Note: the PDK is modified. The flow below ran on IHP SG13G2 with a modified .lib file, in which the cells' delays, pin capacitances and power were randomly rescaled. The results are therefore not those of the original IHP SG13G2. The other PDK files (.lef, .gds, wire RC) are unchanged.

==> src/rtl/ctrl_pkg.sv <==
// ctrl_pkg: state enum, datapath select codes, op/cmd/cond constants and cmd decode helpers for mc_control_unit
package ctrl_pkg;
  typedef enum logic [3:0] {
    S_FETCH, S_DECODE, S_MEMADR, S_MEMRD, S_MEMWB, S_MEMWR,
    S_EXECR, S_EXECI, S_ALUWB, S_BRANCH, S_MULEX, S_MULWB
  } state_t;
  localparam logic [2:0] ALU_ADD = 3'b000, ALU_SUB = 3'b001, ALU_AND = 3'b010, ALU_ORR = 3'b011;
  localparam logic [2:0] ALU_EOR = 3'b100, ALU_MUL = 3'b101, ALU_UMULL = 3'b110, ALU_SMULL = 3'b111;
  localparam logic [1:0] IMM_DP = 2'b00, IMM_MEM = 2'b01, IMM_BR = 2'b10;
  localparam logic [1:0] SRCB_REG = 2'b00, SRCB_IMM = 2'b01, SRCB_FOUR = 2'b10;
  localparam logic [1:0] RES_ALUOUT = 2'b00, RES_DATA = 2'b01, RES_ALU = 2'b10;
  localparam logic [1:0] OP_DP = 2'b00, OP_MEM = 2'b01, OP_BR = 2'b10, OP_UND = 2'b11;
  localparam logic [3:0] CMD_AND = 4'b0000, CMD_EOR = 4'b0001, CMD_SUB = 4'b0010;
  localparam logic [3:0] CMD_ADD = 4'b0100, CMD_CMP = 4'b1010, CMD_ORR = 4'b1100;
  localparam logic [3:0] COND_EQ = 4'd0, COND_NE = 4'd1, COND_CS = 4'd2, COND_CC = 4'd3;
  localparam logic [3:0] COND_MI = 4'd4, COND_PL = 4'd5, COND_VS = 4'd6, COND_VC = 4'd7;
  localparam logic [3:0] COND_HI = 4'd8, COND_LS = 4'd9, COND_GE = 4'd10, COND_LT = 4'd11;
  localparam logic [3:0] COND_GT = 4'd12, COND_LE = 4'd13, COND_AL = 4'd14, COND_NV = 4'd15;
  function automatic logic [2:0] cmd_alu(input logic [3:0] cmd);
    return (cmd == CMD_SUB || cmd == CMD_CMP) ? ALU_SUB :
           cmd == CMD_AND ? ALU_AND :
           cmd == CMD_ORR ? ALU_ORR :
           cmd == CMD_EOR ? ALU_EOR : ALU_ADD;
  endfunction
  function automatic logic cmd_writes(input logic [3:0] cmd);
    return cmd inside {CMD_ADD, CMD_SUB, CMD_AND, CMD_ORR, CMD_EOR};
  endfunction
endpackage

==> src/rtl/mc_control_unit_cond_check.sv <==
// cond_check: combinational ARM condition evaluation; ports cond[3:0], nzcv[3:0] in, pass out (NV never passes)
module cond_check
  import ctrl_pkg::*;
(
  input  logic [3:0] cond,
  input  logic [3:0] nzcv,
  output logic       pass
);
  logic n, z, c, v;
  assign {n, z, c, v} = nzcv;
  always_comb begin
    pass = 1'b0;
    case (cond)
      COND_EQ: pass = z;
      COND_NE: pass = !z;
      COND_CS: pass = c;
      COND_CC: pass = !c;
      COND_MI: pass = n;
      COND_PL: pass = !n;
      COND_VS: pass = v;
      COND_VC: pass = !v;
      COND_HI: pass = c && !z;
      COND_LS: pass = !c || z;
      COND_GE: pass = n == v;
      COND_LT: pass = n != v;
      COND_GT: pass = !z && (n == v);
      COND_LE: pass = z || (n != v);
      COND_AL: pass = 1'b1;
      default: pass = 1'b0;
    endcase
  end
endmodule

==> src/rtl/mc_control_unit.sv <==
// mc_control_unit: multicycle ARM-subset control FSM + NZCV flag register; in clk, reset (async active-low), Instr, ALUFlags; out write enables, mux selects, ALUControl, CondFlags; CTRL_MUL_LONG_EN enables UMULL/SMULL
module mc_control_unit
  import ctrl_pkg::*;
(
  input  logic        clk,
  input  logic        reset,
  input  logic [31:0] Instr,
  input  logic [3:0]  ALUFlags,
  output logic        PCWrite,
  output logic        RegWrite,
  output logic        MemWrite,
  output logic        IRWrite,
  output logic        RegWriteHi,
  output logic        AdrSrc,
  output logic        ALUSrcA,
  output logic [1:0]  RegSrc,
  output logic [1:0]  ALUSrcB,
  output logic [1:0]  ResultSrc,
  output logic [1:0]  ImmSrc,
  output logic [2:0]  ALUControl,
  output logic [3:0]  CondFlags
);
  state_t state;
  logic [3:0] flags;
  logic [3:0] cmd;
  logic [1:0] op;
  logic pass, mul, long_ok, hi, pcw, rw, mw, irw, hiw, unused;
  assign op = Instr[27:26];
  assign cmd = Instr[24:21];
  assign mul = Instr[27:24] == 4'd0 && Instr[7:4] == 4'b1001;
  assign unused = ^{Instr[19:8], Instr[3:0]};
  assign CondFlags = flags;
`ifdef CTRL_MUL_LONG_EN
  assign long_ok = 1'b1;
  assign hi = Instr[23];
`else
  assign long_ok = !Instr[23];
  assign hi = 1'b0;
`endif
  cond_check u_cond (.cond(Instr[31:28]), .nzcv(flags), .pass(pass));
  always_ff @(posedge clk or negedge reset)
    if (!reset) begin
      state <= S_FETCH;
      flags <= '0;
    end else begin
      if ((state == S_EXECR || state == S_EXECI) && (Instr[20] || cmd == CMD_CMP))
        flags <= ALUFlags;
      case (state)
        S_FETCH:          state <= S_DECODE;
        S_DECODE:         state <= !pass ? S_FETCH :
                                   mul ? (long_ok ? S_MULEX : S_FETCH) :
                                   op == OP_MEM ? S_MEMADR :
                                   op == OP_BR ? S_BRANCH :
                                   op == OP_DP ? (Instr[25] ? S_EXECI : S_EXECR) : S_FETCH;
        S_MEMADR:         state <= Instr[20] ? S_MEMRD : S_MEMWR;
        S_MEMRD:          state <= S_MEMWB;
        S_EXECR, S_EXECI: state <= S_ALUWB;
        S_MULEX:          state <= S_MULWB;
        default:          state <= S_FETCH;
      endcase
    end
  always_comb begin
    {pcw, rw, mw, irw, hiw, AdrSrc, ALUSrcA} = '0;
    RegSrc = 2'b00;
    ALUSrcB = SRCB_REG;
    ResultSrc = RES_ALUOUT;
    ImmSrc = IMM_DP;
    ALUControl = ALU_ADD;
    case (state)
      S_FETCH: begin
        irw = 1'b1;
        pcw = 1'b1;
        ALUSrcA = 1'b1;
        ALUSrcB = SRCB_FOUR;
        ResultSrc = RES_ALU;
      end
      S_DECODE: begin
        ALUSrcA = 1'b1;
        ALUSrcB = SRCB_FOUR;
        ResultSrc = RES_ALU;
        RegSrc = {op == OP_MEM && !Instr[20], op == OP_BR};
      end
      S_MEMADR: begin
        ALUSrcB = SRCB_IMM;
        ImmSrc = IMM_MEM;
        ALUControl = Instr[23] ? ALU_ADD : ALU_SUB;
      end
      S_MEMRD: AdrSrc = 1'b1;
      S_MEMWB: begin
        ResultSrc = RES_DATA;
        rw = 1'b1;
      end
      S_MEMWR: begin
        AdrSrc = 1'b1;
        mw = 1'b1;
      end
      S_EXECR: ALUControl = cmd_alu(cmd);
      S_EXECI: begin
        ALUSrcB = SRCB_IMM;
        ALUControl = cmd_alu(cmd);
      end
      S_ALUWB: rw = cmd_writes(cmd);
      S_BRANCH: begin
        ALUSrcB = SRCB_IMM;
        ImmSrc = IMM_BR;
        ResultSrc = RES_ALU;
        pcw = 1'b1;
      end
      S_MULEX: ALUControl = Instr[23] ? {2'b11, Instr[22]} : ALU_MUL;
      S_MULWB: begin
        rw = 1'b1;
        hiw = hi;
      end
      default: ;
    endcase
  end
  // reset gates the enables combinationally so an aborted instruction cannot write
  assign PCWrite = reset && pcw;
  assign RegWrite = reset && rw;
  assign MemWrite = reset && mw;
  assign IRWrite = reset && irw;
  assign RegWriteHi = reset && hiw;
endmodule

==> config.mk <==
export PLATFORM = ihp-sg13g2
export DESIGN_NAME = mc_control_unit
export DESIGN_NICKNAME = d
export VERILOG_FILES = /design/src/rtl/ctrl_pkg.sv /design/src/rtl/mc_control_unit_cond_check.sv /design/src/rtl/mc_control_unit.sv
export SDC_FILE = /design/constraint.sdc
export NUM_CORES = 1
export LEC_CHECK = 0
export BUFFER_PORTS_ARGS = -buffer_cell sg13g2_buf_2
export CORE_UTILIZATION = 40
export CTS_CLUSTER_SIZE = 5
export DETAILED_ROUTE_END_ITERATION = 8
export LIB_FILES = /design/modified/sg13g2_stdcell_typ_1p20V_25C.lib
export PLACE_DENSITY = 0.75
export SLEW_MARGIN = 15
export SYNTH_ARGS = -nofsm -noshare
export SYNTH_HDL_FRONTEND = slang
export SYNTH_SLANG_ARGS = --single-unit
export TNS_END_PERCENT = 50
==> constraint.sdc <==
create_clock -name clk -period 1.4 [get_ports clk]
set_input_delay 0 -clock clk [delete_from_list [all_inputs] [get_ports clk]]
set_output_delay 0 -clock clk [all_outputs]
set_load 0.03 [all_outputs]
==> ihp-sg13g2_excerpts/config.mk <==
# Excerpt of ihp-sg13g2/config.mk
# A value set with ?= is a default, which the design's own settings replace.
export DONT_USE_CELLS += \
sg13g2_lgcp_1 \
sg13g2_sighold \
sg13g2_slgcp_1 \
sg13g2_dfrbp_2
export CORE_MARGIN ?= 17.5
export PLACE_DENSITY ?= 0.65
export MIN_ROUTING_LAYER    ?= Metal2
export MAX_ROUTING_LAYER    ?= Metal5
==> ihp-sg13g2_excerpts/tech.lef <==
# Excerpt of ihp-sg13g2/lef/sg13g2_tech.lef
LAYER Metal2
  TYPE ROUTING ;
  DIRECTION VERTICAL ;
  PITCH 0.48 ;
  WIDTH 0.20 ;
END Metal2
LAYER Metal3
  TYPE ROUTING ;
  DIRECTION HORIZONTAL ;
  PITCH 0.42 ;
  WIDTH 0.20 ;
END Metal3
LAYER Metal4
  TYPE ROUTING ;
  DIRECTION VERTICAL ;
  PITCH 0.48 ;
  WIDTH 0.20 ;
END Metal4
LAYER Metal5
  TYPE ROUTING ;
  DIRECTION HORIZONTAL ;
  PITCH 0.42 ;
  WIDTH 0.20 ;
END Metal5
# Excerpt of ihp-sg13g2/lef/sg13g2_stdcell.lef
SITE CoreSite
  CLASS CORE ;
  SIZE 0.48 BY 3.78 ;
END CoreSite
==> ihp-sg13g2_excerpts/setRC.tcl <==
# Excerpt of ihp-sg13g2/setRC.tcl
# kohm/um and pF/um, for estimates until the routed wires are extracted.
set_layer_rc -layer Metal2 -resistance 2.53519E-03 -capacitance 1.69121E-04
set_layer_rc -layer Metal3 -resistance 1.54329E-03 -capacitance 1.82832E-04
set_layer_rc -layer Metal4 -resistance 6.31424E-04 -capacitance 1.66454E-04
set_layer_rc -layer Metal5 -resistance 6.84051E-04 -capacitance 8.57431E-05
set_wire_rc -signal -resistance 2.07259E-03 -capacitance 1.73072E-04
set_wire_rc -clock -resistance 2.48603E-03 -capacitance 1.44812E-04
==> ihp-sg13g2_excerpts/modified/cells.lib <==
/* modified .lib (not the original values) */
/* Excerpt of the modified library that the flow read. Cells: for some kinds of gate, the type with
   the most total area after synthesis of run 1. Some cells of the worst setup path after layout of
   run 1 are included. Delay tables are given for some arcs of that path, cut to the rows and
   columns near its slews and loads. Further tables are examples, with their first few index points
   only. Other cells, attributes and tables are omitted. */
/* /design/modified/sg13g2_stdcell_typ_1p20V_25C.lib (modified) */
library (sg13g2_stdcell_typ_1p20V_25C) {
  delay_model : table_lookup;
  capacitive_load_unit (1,pf);
  leakage_power_unit : "1pW";
  time_unit : "1ns";
  voltage_unit : "1V";
  nom_voltage : 1.2;
  power_lut_template (POWER_7x7ds1) {
    variable_1 : input_transition_time;
    variable_2 : total_output_net_capacitance;
  }
  lu_table_template (TIMING_DELAY_7x7ds1) {
    variable_1 : input_net_transition;
    variable_2 : total_output_net_capacitance;
  }
  power_lut_template (passive_POWER_7x1ds1) {
    variable_1 : input_transition_time;
  }
  cell (sg13g2_a21oi_1) {
    area : 9.072;
    cell_leakage_power : 192.321;
    pin (Y) {
      direction : "output";
      function : "!((A1*A2)+B1)";
      timing () {
        related_pin : "A1";
        timing_sense : negative_unate;
        timing_type : combinational;
        cell_rise (TIMING_DELAY_7x7ds1) {
          index_1 ("0.0186, 0.0966");
          index_2 ("0.001, 0.0234");
          values ( \
            "0.0703653, 0.268054", \
            "0.108972, 0.316743" \
          );
        }
      }
    }
    pin (A1) {
      direction : "input";
      capacitance : 0.0029235;
      rise_capacitance : 0.00289634;
      fall_capacitance : 0.00295066;
    }
    pin (A2) {
      direction : "input";
      capacitance : 0.00295801;
      rise_capacitance : 0.00300295;
      fall_capacitance : 0.00291307;
    }
    pin (B1) {
      direction : "input";
      capacitance : 0.00279194;
      rise_capacitance : 0.00286034;
      fall_capacitance : 0.00272356;
    }
  }
  cell (sg13g2_and2_1) {
    area : 9.072;
    cell_leakage_power : 335.768;
    pin (X) {
      direction : "output";
      function : "(A*B)";
      timing () {
        related_pin : "A";
        timing_sense : positive_unate;
        timing_type : combinational;
        cell_rise (TIMING_DELAY_7x7ds1) {
          index_1 ("0.0186, 0.0966, 0.174");
          index_2 ("0.001, 0.0234");
          values ( \
            "0.0716013, 0.145889", \
            "0.106366, 0.181705", \
            "0.12918, 0.205411" \
          );
        }
      }
    }
    pin (A) {
      direction : "input";
      capacitance : 0.0030765;
      rise_capacitance : 0.00307869;
      fall_capacitance : 0.0030743;
    }
    pin (B) {
      direction : "input";
      capacitance : 0.00306871;
      rise_capacitance : 0.00313329;
      fall_capacitance : 0.00300412;
    }
  }
  cell (sg13g2_buf_2) {
    area : 9.072;
    pin (X) {
      direction : "output";
      function : "A";
      timing () {
        related_pin : "A";
        timing_sense : positive_unate;
        timing_type : combinational;
        cell_rise (TIMING_DELAY_7x7ds1) {
          index_1 ("0.0186, 0.0966");
          index_2 ("0.001, 0.0468");
          values ( \
            "0.0728888, 0.164063", \
            "0.121561, 0.21414" \
          );
        }
      }
    }
    pin (A) {
      direction : "input";
      capacitance : 0.00309073;
      rise_capacitance : 0.00314234;
      fall_capacitance : 0.00303911;
    }
  }
  cell (sg13g2_buf_8) {
    area : 23.5872;
    cell_leakage_power : 1336.89;
    pin (X) {
      direction : "output";
      function : "A";
    }
    pin (A) {
      direction : "input";
      capacitance : 0.0101076;
      rise_capacitance : 0.0102764;
      fall_capacitance : 0.00993881;
    }
  }
  cell (sg13g2_dfrbpq_1) {
    area : 48.9888;
    cell_leakage_power : 689.197;
    pin (Q) {
      direction : "output";
      function : "IQ";
    }
    pin (CLK) {
      direction : "input";
      capacitance : 0.00332362;
      rise_capacitance : 0.00356322;
      fall_capacitance : 0.00304408;
      internal_power () {
        rise_power (passive_POWER_7x1ds1) {
          index_1 ("0.0186, 0.0966");
          values ( \
            "0.00817463, 0.00788877" \
          );
        }
      }
    }
    pin (D) {
      direction : "input";
      capacitance : 0.00170354;
      rise_capacitance : 0.00169144;
      fall_capacitance : 0.00171566;
    }
    pin (RESET_B) {
      direction : "input";
      capacitance : 0.00610399;
      rise_capacitance : 0.00611591;
      fall_capacitance : 0.00609406;
    }
    ff (IQ,IQN) {
      clear : "RESET_B'";
      clocked_on : "CLK";
      next_state : "D";
    }
  }
  cell (sg13g2_dfrbpq_2) {
    area : 50.8032;
    pin (Q) {
      direction : "output";
      function : "IQ";
      timing () {
        related_pin : "CLK";
        timing_sense : non_unate;
        timing_type : rising_edge;
        cell_rise (TIMING_DELAY_7x7ds1) {
          index_1 ("0.0186, 0.0966, 0.174");
          index_2 ("0.001, 0.0468");
          values ( \
            "0.246194, 0.35169", \
            "0.301391, 0.406874", \
            "0.339151, 0.44461" \
          );
        }
      }
    }
    pin (CLK) {
      direction : "input";
      capacitance : 0.00333487;
      rise_capacitance : 0.00357488;
      fall_capacitance : 0.00305485;
    }
    pin (D) {
      direction : "input";
      capacitance : 0.00170794;
      rise_capacitance : 0.001696;
      fall_capacitance : 0.00171989;
    }
    pin (RESET_B) {
      direction : "input";
      capacitance : 0.00615686;
      rise_capacitance : 0.0061693;
      fall_capacitance : 0.00614651;
    }
    ff (IQ,IQN) {
      clear : "RESET_B'";
      clocked_on : "CLK";
      next_state : "D";
    }
  }
  cell (sg13g2_inv_1) {
    area : 5.4432;
    cell_leakage_power : 130.417;
    pin (Y) {
      direction : "output";
      function : "!(A)";
      timing () {
        related_pin : "A";
        timing_sense : negative_unate;
        timing_type : combinational;
        cell_rise (TIMING_DELAY_7x7ds1) {
          index_1 ("0.0186, 0.0966");
          index_2 ("0.001, 0.0234, 0.039");
          values ( \
            "0.0250889, 0.103574, 0.156327", \
            "0.0485967, 0.155402, 0.210257" \
          );
        }
      }
    }
    pin (A) {
      direction : "input";
      capacitance : 0.00283878;
      rise_capacitance : 0.00289001;
      fall_capacitance : 0.00278755;
    }
  }
  cell (sg13g2_mux2_1) {
    area : 18.144;
    cell_leakage_power : 497.605;
    pin (X) {
      direction : "output";
      function : "(!S*A0)+(S*A1)";
      timing () {
        related_pin : "A0";
        timing_sense : positive_unate;
        timing_type : combinational;
        cell_rise (TIMING_DELAY_7x7ds1) {
          index_1 ("0.0186, 0.0966");
          index_2 ("0.001, 0.0234, 0.039");
          values ( \
            "0.0699862, 0.132546, 0.171869", \
            "0.101446, 0.1643, 0.203709" \
          );
        }
      }
      internal_power () {
        related_pin : "S";
        rise_power (POWER_7x7ds1) {
          index_1 ("0.0186, 0.0966, 0.174");
          index_2 ("0.001, 0.0234, 0.039");
          values ( \
            "0.00762449, 0.00794419, 0.00796729", \
            "0.00754776, 0.00785125, 0.00790031", \
            "0.00752155, 0.00776557, 0.00781732" \
          );
        }
      }
    }
    pin (A0) {
      direction : "input";
      capacitance : 0.00350349;
      rise_capacitance : 0.00355699;
      fall_capacitance : 0.00344998;
    }
    pin (A1) {
      direction : "input";
      capacitance : 0.00363461;
      rise_capacitance : 0.00368789;
      fall_capacitance : 0.00358132;
    }
    pin (S) {
      direction : "input";
      capacitance : 0.00636339;
      rise_capacitance : 0.0064217;
      fall_capacitance : 0.00630508;
    }
  }
  cell (sg13g2_nand2_2) {
    area : 10.8864;
    pin (Y) {
      direction : "output";
      function : "!(A*B)";
      timing () {
        related_pin : "B";
        timing_sense : negative_unate;
        timing_type : combinational;
        cell_fall (TIMING_DELAY_7x7ds1) {
          index_1 ("0.0186, 0.0966, 0.174");
          index_2 ("0.001, 0.0468");
          values ( \
            "0.0379, 0.150499", \
            "0.0648117, 0.192273", \
            "0.0799207, 0.227924" \
          );
        }
      }
    }
    pin (A) {
      direction : "input";
      capacitance : 0.00615078;
      rise_capacitance : 0.00625264;
      fall_capacitance : 0.00604893;
    }
    pin (B) {
      direction : "input";
      capacitance : 0.00628444;
      rise_capacitance : 0.00654754;
      fall_capacitance : 0.00602135;
    }
  }
  cell (sg13g2_nand2b_1) {
    area : 9.072;
    cell_leakage_power : 187.782;
    pin (Y) {
      direction : "output";
      function : "!(!A_N*B)";
    }
    pin (A_N) {
      direction : "input";
      capacitance : 0.0024664;
      rise_capacitance : 0.00249931;
      fall_capacitance : 0.00243349;
    }
    pin (B) {
      direction : "input";
      capacitance : 0.00332791;
      rise_capacitance : 0.00345808;
      fall_capacitance : 0.00319774;
    }
  }
  cell (sg13g2_nor2_1) {
    area : 7.2576;
    cell_leakage_power : 122.727;
    pin (Y) {
      direction : "output";
      function : "!(A+B)";
      internal_power () {
        related_pin : "B";
        rise_power (POWER_7x7ds1) {
          index_1 ("0.0186, 0.0966, 0.174");
          index_2 ("0.001, 0.0234, 0.039");
          values ( \
            "0.00182498, 0.00216632, 0.00216837", \
            "0.00175682, 0.00195938, 0.0019884", \
            "0.00188272, 0.00194131, 0.00195686" \
          );
        }
      }
    }
    pin (A) {
      direction : "input";
      capacitance : 0.00288865;
      rise_capacitance : 0.00286157;
      fall_capacitance : 0.00291572;
    }
    pin (B) {
      direction : "input";
      capacitance : 0.00277311;
      rise_capacitance : 0.00284313;
      fall_capacitance : 0.00270307;
    }
  }
  cell (sg13g2_nor2b_2) {
    area : 12.7008;
    pin (Y) {
      direction : "output";
      function : "!(A+!B_N)";
      timing () {
        related_pin : "B_N";
        timing_sense : positive_unate;
        timing_type : combinational;
        cell_rise (TIMING_DELAY_7x7ds1) {
          index_1 ("0.0186, 0.0966");
          index_2 ("0.001, 0.0468, 0.078");
          values ( \
            "0.100553, 0.273897, 0.388838", \
            "0.149228, 0.322723, 0.438029" \
          );
        }
      }
    }
    pin (A) {
      direction : "input";
      capacitance : 0.00538807;
      rise_capacitance : 0.00553658;
      fall_capacitance : 0.00523956;
    }
    pin (B_N) {
      direction : "input";
      capacitance : 0.00254645;
      rise_capacitance : 0.00258877;
      fall_capacitance : 0.00250412;
    }
  }
  cell (sg13g2_o21ai_1) {
    area : 9.072;
    cell_leakage_power : 181.095;
    pin (Y) {
      direction : "output";
      function : "!((A1+A2)*B1)";
      timing () {
        related_pin : "A2";
        timing_sense : negative_unate;
        timing_type : combinational;
        cell_rise (TIMING_DELAY_7x7ds1) {
          index_1 ("0.0186, 0.0966, 0.174");
          index_2 ("0.001, 0.0234, 0.039");
          values ( \
            "0.0596535, 0.220691, 0.330211", \
            "0.0896553, 0.257032, 0.36691", \
            "0.110713, 0.292531, 0.402856" \
          );
        }
      }
    }
    pin (A1) {
      direction : "input";
      capacitance : 0.00370871;
      rise_capacitance : 0.0038106;
      fall_capacitance : 0.00360681;
    }
    pin (A2) {
      direction : "input";
      capacitance : 0.00367466;
      rise_capacitance : 0.00388029;
      fall_capacitance : 0.00346903;
    }
    pin (B1) {
      direction : "input";
      capacitance : 0.00353059;
      rise_capacitance : 0.00362958;
      fall_capacitance : 0.0034316;
    }
  }
  cell (sg13g2_or4_1) {
    area : 14.5152;
    cell_leakage_power : 148.931;
    pin (X) {
      direction : "output";
      function : "(A+B+C+D)";
      timing () {
        related_pin : "D";
        timing_sense : positive_unate;
        timing_type : combinational;
        cell_fall (TIMING_DELAY_7x7ds1) {
          index_1 ("0.0186, 0.0966");
          index_2 ("0.001, 0.0234, 0.039");
          values ( \
            "0.237812, 0.384372, 0.455176", \
            "0.281513, 0.428672, 0.498834" \
          );
        }
      }
    }
    pin (A) {
      direction : "input";
      capacitance : 0.00305366;
      rise_capacitance : 0.0030692;
      fall_capacitance : 0.00303812;
    }
    pin (B) {
      direction : "input";
      capacitance : 0.00294664;
      rise_capacitance : 0.00298805;
      fall_capacitance : 0.00290523;
    }
    pin (C) {
      direction : "input";
      capacitance : 0.00290798;
      rise_capacitance : 0.00296814;
      fall_capacitance : 0.00284784;
    }
    pin (D) {
      direction : "input";
      capacitance : 0.0028111;
      rise_capacitance : 0.00293415;
      fall_capacitance : 0.00268805;
    }
  }
  cell (sg13g2_tielo) {
    area : 7.2576;
    cell_leakage_power : 122.059;
    pin (L_LO) {
      direction : "output";
      function : "0";
    }
  }
  cell (sg13g2_xnor2_1) {
    area : 14.5152;
    cell_leakage_power : 249.302;
    pin (Y) {
      direction : "output";
      function : "!(A^B)";
      timing () {
        related_pin : "A";
        timing_sense : non_unate;
        timing_type : combinational;
        cell_rise (TIMING_DELAY_7x7ds1) {
          index_1 ("0.0186, 0.0966, 0.174");
          index_2 ("0.001, 0.0234");
          values ( \
            "0.0603797, 0.206921", \
            "0.090951, 0.242627", \
            "0.109942, 0.273467" \
          );
        }
      }
    }
    pin (A) {
      direction : "input";
      capacitance : 0.00674615;
      rise_capacitance : 0.00678598;
      fall_capacitance : 0.00670632;
    }
    pin (B) {
      direction : "input";
      capacitance : 0.00610597;
      rise_capacitance : 0.00613153;
      fall_capacitance : 0.00608041;
    }
  }
}
Results with the modified .lib:
Use of the excerpt's cells after synthesis of run 1
{"cell": "dfrbpq_1", "count": 8, "area_um2": 391.9}
{"cell": "mux2_1", "count": 6, "area_um2": 108.9}
{"cell": "nor2_1", "count": 15, "area_um2": 108.9}
{"cell": "a21oi_1", "count": 9, "area_um2": 81.6}
{"cell": "o21ai_1", "count": 9, "area_um2": 81.6}
{"cell": "nand2b_1", "count": 8, "area_um2": 72.6}
{"cell": "or4_1", "count": 4, "area_um2": 58.1}
{"cell": "and2_1", "count": 6, "area_um2": 54.4}
{"cell": "inv_1", "count": 9, "area_um2": 49.0}
{"cell": "buf_8", "count": 2, "area_um2": 47.2}
{"cell": "xnor2_1", "count": 3, "area_um2": 43.5}
{"cell": "nor2b_2", "count": 1, "area_um2": 12.7}
{"cell": "nand2_2", "count": 1, "area_um2": 10.9}
{"cell": "tielo", "count": 1, "area_um2": 7.3}
{"cell": "types not in the excerpt (19)", "count": 44, "area_um2": 498.9}
{"cell": "all cells", "count": 126, "area_um2": 1627.4}

Cell delays on the worst setup path of the routed design of run 1
With extracted wires. A load is pins plus wire; the timer also models wire resistance, so a delay can differ from the table's value at that load.
{"block": "layout_path_start", "path_type": "reg-to-output", "launch_clock_arrival_ns": 0.2214}
{"cell": "dfrbpq_2", "pins": "CLK -> Q", "edge_in_out": "rise -> rise", "input_wire_delay_ns": 0.0000, "input_transition_ns": 0.0840, "fanout": 4, "load_cap_pF": 0.0174, "arc_delay_ns": 0.3302, "out_arrival_ns": 0.5515}
{"cell": "nor2b_2", "pins": "B_N -> Y", "edge_in_out": "rise -> rise", "input_wire_delay_ns": 0.0002, "input_transition_ns": 0.0706, "fanout": 2, "load_cap_pF": 0.0113, "arc_delay_ns": 0.1720, "out_arrival_ns": 0.7238}
{"cell": "nand2_2", "pins": "B -> Y", "edge_in_out": "rise -> fall", "input_wire_delay_ns": 0.0000, "input_transition_ns": 0.0924, "fanout": 5, "load_cap_pF": 0.0208, "arc_delay_ns": 0.1181, "out_arrival_ns": 0.8420}
{"cell": "or4_1", "pins": "D -> X", "edge_in_out": "fall -> fall", "input_wire_delay_ns": 0.0002, "input_transition_ns": 0.0871, "fanout": 1, "load_cap_pF": 0.0041, "arc_delay_ns": 0.2967, "out_arrival_ns": 1.1388}
{"cell": "o21ai_1", "pins": "A2 -> Y", "edge_in_out": "fall -> rise", "input_wire_delay_ns": 0.0000, "input_transition_ns": 0.0757, "fanout": 1, "load_cap_pF": 0.0038, "arc_delay_ns": 0.1019, "out_arrival_ns": 1.2408}
{"cell": "buf_2", "pins": "A -> X", "edge_in_out": "rise -> rise", "input_wire_delay_ns": 0.0000, "input_transition_ns": 0.0814, "fanout": 1, "load_cap_pF": 0.0325, "arc_delay_ns": 0.1753, "out_arrival_ns": 1.4161}
{"block": "layout_capture", "arrival_time_ns": 1.4165, "required_ns": 1.4000, "slack_ns": -0.0165}

Results with the modified .lib:
==> results of run 1 <==
-- placed cells by master (no fill, tap or decap), types with 5 or more instances in the layout --
master,n
or2_1,5
buf_1,26
inv_1,9
nand2b_1,5
buf_2,46
mux2_1,6
nor2_1,10
and2_1,6
o21ai_1,9
nor2_2,6
dfrbpq_2,6
nor3_1,6
a21oi_1,7
-- layer usage --
layer	share of wire	global-route usage	routed length (um)	vias to the layer above
Metal5	0	0	0	-
Metal4	0.026	0	117	0
Metal2	0.60	0.184	2720	506
Metal1	-	-	-	586
Metal3	0.37	0.0762	1660	23
-- cells by family after synthesis --
| kind of cell | synth area share |
|---|---|
| compound gates | 0.163 |
| buf+inv | 0.0769 |
| mux | 0.103 |
| other cells | 0.00446 |
| simple gates | 0.377 |
| xor+xnor | 0.0357 |
| flops | 0.241 |
-- critical path, stage by stage (launching register included) --
cell and delay [ns]:
dfrbpq_2 0.33, nor2b_2 0.17, nand2_2 0.12, or4_1 0.30, o21ai_1 0.10, buf_2 0.18
-- registers in the layout, indices dropped and copies added (netlist names) --
name	cells
CondFlags	4
state	4
-- metrics by stage --
stage	power (uW)	utilization	setup TNS, ns
detailed placement	1260	0.533	0
CTS	1410	0.566	-0.0142
floorplan	972	-	0
global placement	1230	0.533	0
global route	1680	0.620	-1.10
finish	1580	0.620	-0.0451
-- cell type report --
class	count	area, sq um	area share
tie	1	7.26	0.00306
multi-input combinational	103	1180	0.499
sequential	8	403	0.170
timing repair buffer	74	697	0.293
clock buffer	4	34.5	0.0145
inverter	9	49.0	0.0206
-- repair_timing --
action | in CTS | in global routing
hold buffers | 0 | 1
gates resized for setup | 9 | 21
endpoints found under the setup margin | 7 | 13
setup buffers | 7 | 11
hold endpoints to repair | 0 | 1
pin swaps | 6 | 16
-- final timing paths --
kind	endpoint	slack [ns]	cells past startpoint	start
max in group asynchronous	CondFlags[2]$_DFFE_PN0P_	0.89	2	reset
worst min-delay path	CondFlags[1]$_DFFE_PN0P_	0.02	2	ALUFlags[1]
worst max-delay path	ALUControl[1]	-0.02	5	state[2]$_DFF_PN0_
min in group asynchronous	state[1]$_DFF_PN0_	0.46	2	reset
worst min register to register	CondFlags[0]$_DFFE_PN0P_	0.48	1	CondFlags[0]$_DFFE_PN0P_
worst max register to register	state[0]$_DFF_PN0_	-0.01	5	CondFlags[3]$_DFFE_PN0P_
-- where the power goes --
group | internal (uW) | total [uW] | switching [uW]
Combinational | 434 | 1090 | 660
Clock | 42.2 | 99.0 | 56.7
Sequential | 327 | 389 | 61.7
Total | 804 | 1580 | 778
==> run metrics, run 1 <==
dpl ws=0.0197 ns; CTS H-Tree Depth=1; P_leak=0.213 uW; Avg Inst Size Synth=12.9 sq um; Synth warnings=1; Hold Violations, Final=0; FF+latch count, synth=8; crit-path max FO=5; post-detailed-route DRC marker count=0; Final WS setup=-0.0165 ns; post-route ant nets=0; Area Overhead vs Synth=45.9%; CP startpoint kind=flop; Final Max Tran Viols=0; Tapcells=0; grt ovf=0; Post-synth top cells=nor2_1 (15), a21oi_1 (9), inv_1 (9), o21ai_1 (9); num ports=60; largest cells by area after synthesis=dfrbpq_1 (24%), nor2_1 (6.7%), mux2_1 (6.7%); Seq/Total Area, Yosys=0.241; WL/cell=22.6 um; vias per cell=5.60; largest net degree at the start of global routing=9; die area=9760 sq um; RSZ-0062 raised after global routing=true; Mapped Nets=164; ys flop type=dfrbpq_1; Hold WS=0.0214 ns; P per Cell Area=666 nW/um^2; Final Cycle Share=1.01; failing checks=setup timing; Sink Count=8; cell total after placement=176; n_diodes=0; # setup viols final=5; Detailed Routing Iterations Pass 1=4; hpwl dp=3470 um; Synth Instances=126; max-fanout violation count=0; initial core utilization=0.425; die height=98.8 um; CTS Buf Count=3; post-route insts no fill=199; post-synth top area share=0.241; Final Wtd Congestion=0.478; initial antenna violation count=0; Max Fclk=706 MHz; status=finished with violations; FILL cells=213; peak supply drop=5.85 mV; Placed Area=2040 sq um; Hold Crit Class=in -> reg; core area=3830 sq um; Final nets=238; mapped cell area=1630 sq um; CP arrival=1.42 ns; port buffer count=42; Die W=98.8 um; DR vias=1115; Worst-Margin Slew=0.326 ns; Total Routed Length=4500 um; Worst Setup End Kind=output port; Setup CP Type=reg -> out; GRT Overall Usage=0.0615; DR iter-0 viols=67; num rows=16; fin crit period=1.42 ns; fraction of layout cells with a size suffix above 1=0.402; number of global-route vias before repair=1095; Clock Skew=0.0200 ns; clk buf depth=2; clock latency on the worst-skew pair=0.22 ns; Root Buffer=buf_2; Critical Path RT=1.40 ns; Finished Cell Area=2380 sq um; first-pass GRT wire length=6610 um; CTS tree=done; Worst-path clk slew=0.08 ns; Yosys cell types=33; most frequent cell after synthesis=nor2_1; Max-slew headroom=0.870; # Max-Cap Violations=0; leading area contributor after synthesis=dfrbpq_1
Power figures use the tool's default switching activity.
==> run 2: changes to the inputs <==
--- a/config.mk
+++ b/config.mk
@@ -10,7 +10,7 @@
 export CTS_CLUSTER_SIZE = 5
 export DETAILED_ROUTE_END_ITERATION = 8
 export LIB_FILES = /design/modified/sg13g2_stdcell_typ_1p20V_25C.lib
-export PLACE_DENSITY = 0.75
+export PLACE_DENSITY = 0.82
 export SLEW_MARGIN = 15
 export SYNTH_ARGS = -nofsm -noshare
 export SYNTH_HDL_FRONTEND = slang
==> constraint.sdc (replaced) <==
create_clock -name clk -period 1.7 [get_ports clk]
set_input_delay 0 -clock clk [delete_from_list [all_inputs] [get_ports clk]]
set_output_delay 0 -clock clk [all_outputs]
set_load 0.03 [all_outputs]
Results with the modified .lib:
==> run 2 against run 1 <==
Net effect: the run now ends clean; critical path depth stayed put; utilization decreased by 7.8 points; power is 32% lower; first-iteration DRC count grew 16%; clock skew decreased by 0.017 ns; global-route usage shrank 0.19 points.
==> run metrics, run 2 (synthesis gave the netlist of run 1 again) <==
GRT Overall Usage=0.0596 (-0.00188); clk buf depth=2 (unchanged); n_diodes=0 (unchanged); Final Max Tran Viols=0 (unchanged); Tapcells=0 (unchanged); Max stage delay on crit path=0.35 ns (+0.02 ns); Max-slew headroom=0.897 (+0.0273); number of global-route vias before repair=1020 (-6.8%); Final nets=218 (-8.4%); initial antenna violation count=0 (unchanged); DR iter-0 viols=78 (+16%); Die W=98.8 um (unchanged); Max Fclk=626 MHz; Sink Count=8 (unchanged); TNS Setup=0 ns (+0.0451 ns); clock latency on the worst-skew pair=0.20 ns (-0.02 ns); CP arrival=1.60 ns (+0.18 ns); first-pass GRT wire length=6440 um (-2.6%); Final Wtd Congestion=0.508 (+6.2%); RSZ-0062 raised after global routing=false; initial core utilization=0.425 (unchanged); Final Cycle Share=0.939; Detailed Routing Iterations Pass 1=4 (unchanged); commonest non-fill, non-tap cell in the layout=buf_2; post-detailed-route DRC marker count=0 (unchanged); Total Routed Length=4140 um (-8.1%); # setup viols final=0 (-5); crit-path max FO=6 (+1); Worst-path clk slew=0.06 ns (-0.02 ns); DR vias=1025 (-8.1%); vias per cell=5.76 (+2.8%); largest net degree at the start of global routing=9 (unchanged); die height=98.8 um (unchanged); Metal4 WL=101 um (-14%); P per Cell Area=520 nW/um^2 (-22%); Critical Path RT=1.70 ns (+0.30 ns); Final WS setup=0.103 ns (+0.120 ns); Setup CP Type=reg -> out; num ports=60 (unchanged); CTS H-Tree Depth=1 (unchanged); CTS tree=done; Hold Crit Class=in -> reg; fin crit period=1.60 ns; # Max-Cap Violations=0 (unchanged); CTS Buf Count=3 (unchanged); Area Overhead vs Synth=27.6%; core area=3830 sq um (unchanged); max-fanout violation count=0 (unchanged); port buffer count=42 (unchanged); WL/cell=23.2 um (+2.7%); DR WL Metal3=1390 um (-16%); Root Buffer=buf_2; status=finished clean; die area=9760 sq um (unchanged); grt ovf=0 (unchanged); dpl ws=0.246 ns (+0.226 ns); Clock Skew=0.00287 ns (-0.0171 ns); Crit-path slowest cell=dfrbpq_1; num rows=16 (unchanged); fraction of layout cells with a size suffix above 1=0.303 (-0.0986); P_leak=0.246 uW (+15%); Hold Violations, Final=0 (unchanged); Core Util, Final=0.542 (-0.0777); post-route ant nets=0 (unchanged); critical-path cell list=buf_1, nand2b_1, nor2_1, a21o_1, buf_2; hpwl dp=3470 um (about the same); peak supply drop=2.79 mV (-52%); most frequent cells in the layout=buf_2 (46), nor2_1 (15), a21oi_1 (9), o21ai_1 (9), inv_1 (9); Worst-Margin Slew=0.257 ns (-0.0684 ns); Routed Metal2 length=2640 um (-2.9%); Worst Setup End Kind=output port; CP startpoint kind=flop
[run 2: cell types whose count changed in the layout (fill, tap and decap cells not counted), moves of 2 or more]
cell / delta
nor4_1: +2
buf_8: -4
dfrbpq_2: -5
nand2b_2: -3
nor4_2: -2
nand2b_1: +3
nor2_2: -5
a21oi_2: -2
dlygate4sd3_1: +2
buf_1: -18
dfrbpq_1: +5
a21oi_1: +2
nor2_1: +5
[run 2: worst max-delay path: cells and delay by family, from the launching register on]
kind | cells | cell delay [ns]
flip-flops | 1 | 0.35
buffers and inverters | 2 | 0.34
AO/OA/AOI/OAI | 1 | 0.25
AND/OR/NAND/NOR | 2 | 0.45
[run 2: metrics by stage]
| stage | instance area, sq um | hold slack [ns] | power (uW) | std cells |
|---|---|---|---|---|
| floorplan | 1630 | 0.102 | 793 | 126 |
| global placement | 1980 | 0.225 | 973 | 170 |
| detailed placement | 1980 | 0.226 | 997 | 170 |
| CTS | 2010 | 0.00633 | 1070 | 173 |
| global route | 2080 | 0.00334 | 1170 | 178 |
| finish | 2080 | 0.0269 | 1080 | 178 |
[run 2: where the power goes]
group	total (uW)	internal [uW]	switching [uW]
sequential	324	264	59.2
clock	65.9	29.2	36.6
combinational	691	239	452
total	1080	533	548
[run 2: path summary, 6_finish.rpt]
path / end / slack, ns / from / cells past startpoint
min in group asynchronous: CondFlags[2]$_DFFE_PN0P_ / 0.11 / reset / 1
max reg2reg: state[0]$_DFF_PN0_ / 0.22 / CondFlags[3]$_DFFE_PN0P_ / 5
min: CondFlags[1]$_DFFE_PN0P_ / 0.03 / ALUFlags[1] / 2
max in group asynchronous: state[3]$_DFF_PN0_ / 1.25 / reset / 2
max: PCWrite / 0.10 / state[2]$_DFF_PN0_ / 5
min reg2reg: CondFlags[2]$_DFFE_PN0P_ / 0.48 / CondFlags[2]$_DFFE_PN0P_ / 1
[run 2: repair_timing]
item / CTS / global route
gates resized for setup: 0 / 2
setup endpoints to repair: 0 / 6
setup buffers: 0 / 2
hold buffers: 0 / 3
hold endpoints to repair: 0 / 3
[run 2: per-layer routing]
layer,GRT usage,up-vias,part of all wire
Metal2,0.179,460,0.64
Metal4,0,0,0.024
Metal1,-,544,-
Metal3,0.0732,21,0.34
Metal5,0,-,0
[run 2: final cells by class]
cell class                 instances  area (sq um)
clock buffer                       3          27.2
tie                                1          7.26
sequential                         8           394
timing repair buffer              54           497
multi-input combinational        103          1100
inverter                           9          49.0
fill                             220          1750
==> run 3: changes to the inputs <==
--- a/config.mk
+++ b/config.mk
@@ -6,11 +6,13 @@
 export NUM_CORES = 1
 export LEC_CHECK = 0
 export BUFFER_PORTS_ARGS = -buffer_cell sg13g2_buf_2
-export CORE_UTILIZATION = 40
+export CORE_AREA = 18 18 81 84
 export CTS_CLUSTER_SIZE = 5
 export DETAILED_ROUTE_END_ITERATION = 8
+export DIE_AREA = 0 0 99 102
 export LIB_FILES = /design/modified/sg13g2_stdcell_typ_1p20V_25C.lib
-export PLACE_DENSITY = 0.82
+export PLACE_DENSITY = 0.84
+export RECOVER_POWER = 100
 export SLEW_MARGIN = 15
 export SYNTH_ARGS = -nofsm -noshare
 export SYNTH_HDL_FRONTEND = slang
Results with the modified .lib:
==> run 3 against run 2 <==
Net effect: register-to-register slack worse by 0.04 ns; sequential power hardly changed; power is 0.37% lower; critical path depth stayed put; count of clock-buffer cells in the layout stayed put; global-route usage is 0.11 points higher; flip-flop and latch count stayed put; final area is 0.26% lower; largest cell class unchanged; highest routed layer unchanged.
==> run metrics, run 3 (synthesis gave the netlist of run 1 again) <==
status=finished clean; CTS H-Tree Depth=1 (unchanged); num ports=60 (unchanged); P per Cell Area=520 nW/um^2 (-0.10%); Final WS setup=0.0676 ns (-0.0356 ns); Routed Metal2 length=2440 um (-7.8%); Area Overhead vs Synth=27.3%; die area=10100 sq um (+3.5%); WL/cell=23.9 um (+3.0%); n_diodes=0 (unchanged); Final Max Tran Viols=0 (unchanged); RSZ-0062 raised after global routing=true; Placed Area=1980 sq um (-0.18%); clk buf depth=2 (unchanged); Comb power frac=0.634 (-0.005); Worst R2R End=CondFlags[3]$_DFFE_PN0P_; register share of total power=0.299 (about the same); max-fanout violation count=0 (unchanged); vias per cell=6.10 (+5.9%); Max stage delay on crit path=0.37 ns (+0.02 ns); Sink Count=8 (unchanged); largest net degree at the start of global routing=9 (unchanged); number of global-route vias before repair=1056 (+3.5%); sw power=555 uW (+1.3%); Hold Crit Class=in -> async; Final Cycle Share=0.960 (+0.0210); initial antenna violation count=0 (unchanged); CP arrival=1.63 ns (+0.03 ns); CTS Buf Count=3 (unchanged); DR WL Metal3=1690 um (+21%); reg2reg setup slack=0.18 ns (-0.04 ns); critical-path cell list=buf_1, or2_1, nor4_1, a21o_1, buf_2; Crit-path slowest cell=dfrbpq_1; commonest non-fill, non-tap cell in the layout=buf_2; hpwl dp=3550 um (+2.5%); Setup CP Type=reg -> out; port buffer count=42 (unchanged); core area=4010 sq um (+4.6%); DR iter-0 viols=99 (+27%); first-pass GRT wire length=6780 um (+5.3%); Detailed Routing Iterations Pass 1=4 (unchanged); CTS tree=done; Worst Setup End Kind=output port; Worst-path clk slew=0.06 ns (about the same); Hold Violations, Final=0 (unchanged); P_leak=0.263 uW (+7.0%); Die W=99 um (+0.22%); Worst-Margin Slew=0.400 ns (+0.142 ns); CP startpoint kind=flop; R2R Path Start=state[2]$_DFF_PN0_; Reg2Reg Depth=4 (-1); fraction of layout cells with a size suffix above 1=0.228 (-0.0756); Clock Skew=0.00105 ns (-0.00181 ns); Tapcells=0 (unchanged); CP startpoint=state[2]$_DFF_PN0_; # Max-Cap Violations=0 (unchanged); peak supply drop=4.38 mV (+57%); DR vias=1098 (+7.1%); die height=102 um (+3.3%); Final Wtd Congestion=0.534 (+5.3%); # setup viols final=0 (unchanged); Max-slew headroom=0.841 (-0.0568); Root Buffer=buf_2; Total Routed Length=4310 um (+4.1%); GRT Overall Usage=0.0607 (+0.00110); dpl ws=0.244 ns (-0.00171 ns); most frequent cells in the layout=buf_2 (35), buf_1 (20), nor2_1 (16), a21oi_1 (10); Critical Path RT=1.70 ns (about the same); fin crit period=1.63 ns (+0.0356 ns); post-route ant nets=0 (unchanged); Clock power frac=0.067 (+0.006); Switching Fraction=0.515 (+0.00870); initial core utilization=0.406 (-0.0188); post-detailed-route DRC marker count=0 (unchanged); Sequential Area=394 sq um (unchanged); crit-path max FO=7 (+1); Finished Cell Area=2070 sq um (-0.26%); footprint of the multi-input gates=1090 sq um (-0.82%); Final nets=220 (+0.92%); clock latency on the worst-skew pair=0.21 ns (about the same); Pint=521 uW (-2.1%); num rows=17 (+1); grt ovf=0 (unchanged); FILL cells=253 (+15%); Max Fclk=613 MHz (-2.2%); Metal4 WL=181 um (+79%)
run 3: cell count changes in the layout (fill, tap and decap cells not counted):
cell | before | now
buf_1 | 8 | 20
buf_2 | 46 | 35
a21oi_1 | 9 | 10
a21oi_2 | 2 | 1
dlygate4sd3_1 | 3 | 4
nor2_1 | 15 | 16
nor2_2 | 1 | 0
run 3: worst max-delay path by stage:
stage                         endpoint  depth (start not counted)
floorplan                      PCWrite                          4
global placement    state[2]$_DFF_PN0_                          4
detailed placement  state[2]$_DFF_PN0_                          4
CTS                      ALUControl[1]                          6
global route              ResultSrc[1]                          5
finish                         PCWrite                          5
run 3: layout make-up:
class	instances	area share
repair buffers	56	0.242
clock buffers	3	0.0131
tie cells	1	0.00350
flip-flops and latches	8	0.190
inverters	9	0.0236
multi-input cells	103	0.528
run 3: power by group through the flow:
stage | Sequential (uW) | Combinational, uW | Clock [uW]
global placement | 321 | 648 | 0
finish | 322 | 683 | 71.7
detailed placement | 326 | 676 | 0
floorplan | 358 | 435 | 0
global route | 331 | 748 | 84.0
CTS | 324 | 681 | 73.1
run 3: worst max-delay path, delay by kind of cell (launching register included):
| family | cells | cell delay (ns) |
|---|---|---|
| simple gates | 2 | 0.51 |
| flops | 1 | 0.37 |
| buf+inv | 2 | 0.35 |
| compound gates | 1 | 0.20 |
run 3: metal layers:
metal,global-route usage,share of wire,vias up
Metal5,0,0,-
Metal4,0,0.042,0
Metal2,0.173,0.57,501
Metal1,-,-,549
Metal3,0.0795,0.39,48
run 3: what timing repair did:
item / 4_1_cts / 5_1_grt
setup endpoints to repair: 0 / 5
setup buffers: 0 / 4
hold buffers: 2 / 2
gates resized for setup: 0 / 1
hold endpoints to repair: 2 / 2
run 3: through the flow:
step	util	total power [uW]	hold WS, ns	instances	TNS (ns)
3_3_place_gp	0.494	969	0.224	169	0
5_1_grt	0.517	1160	0.166	180	-0.142
6_report	0.517	1080	0.141	180	0
4_1_cts	0.509	1080	0.00287	174	0
3_5_place_dp	0.494	1000	0.232	169	0
2_1_floorplan	-	793	0.102	126	0
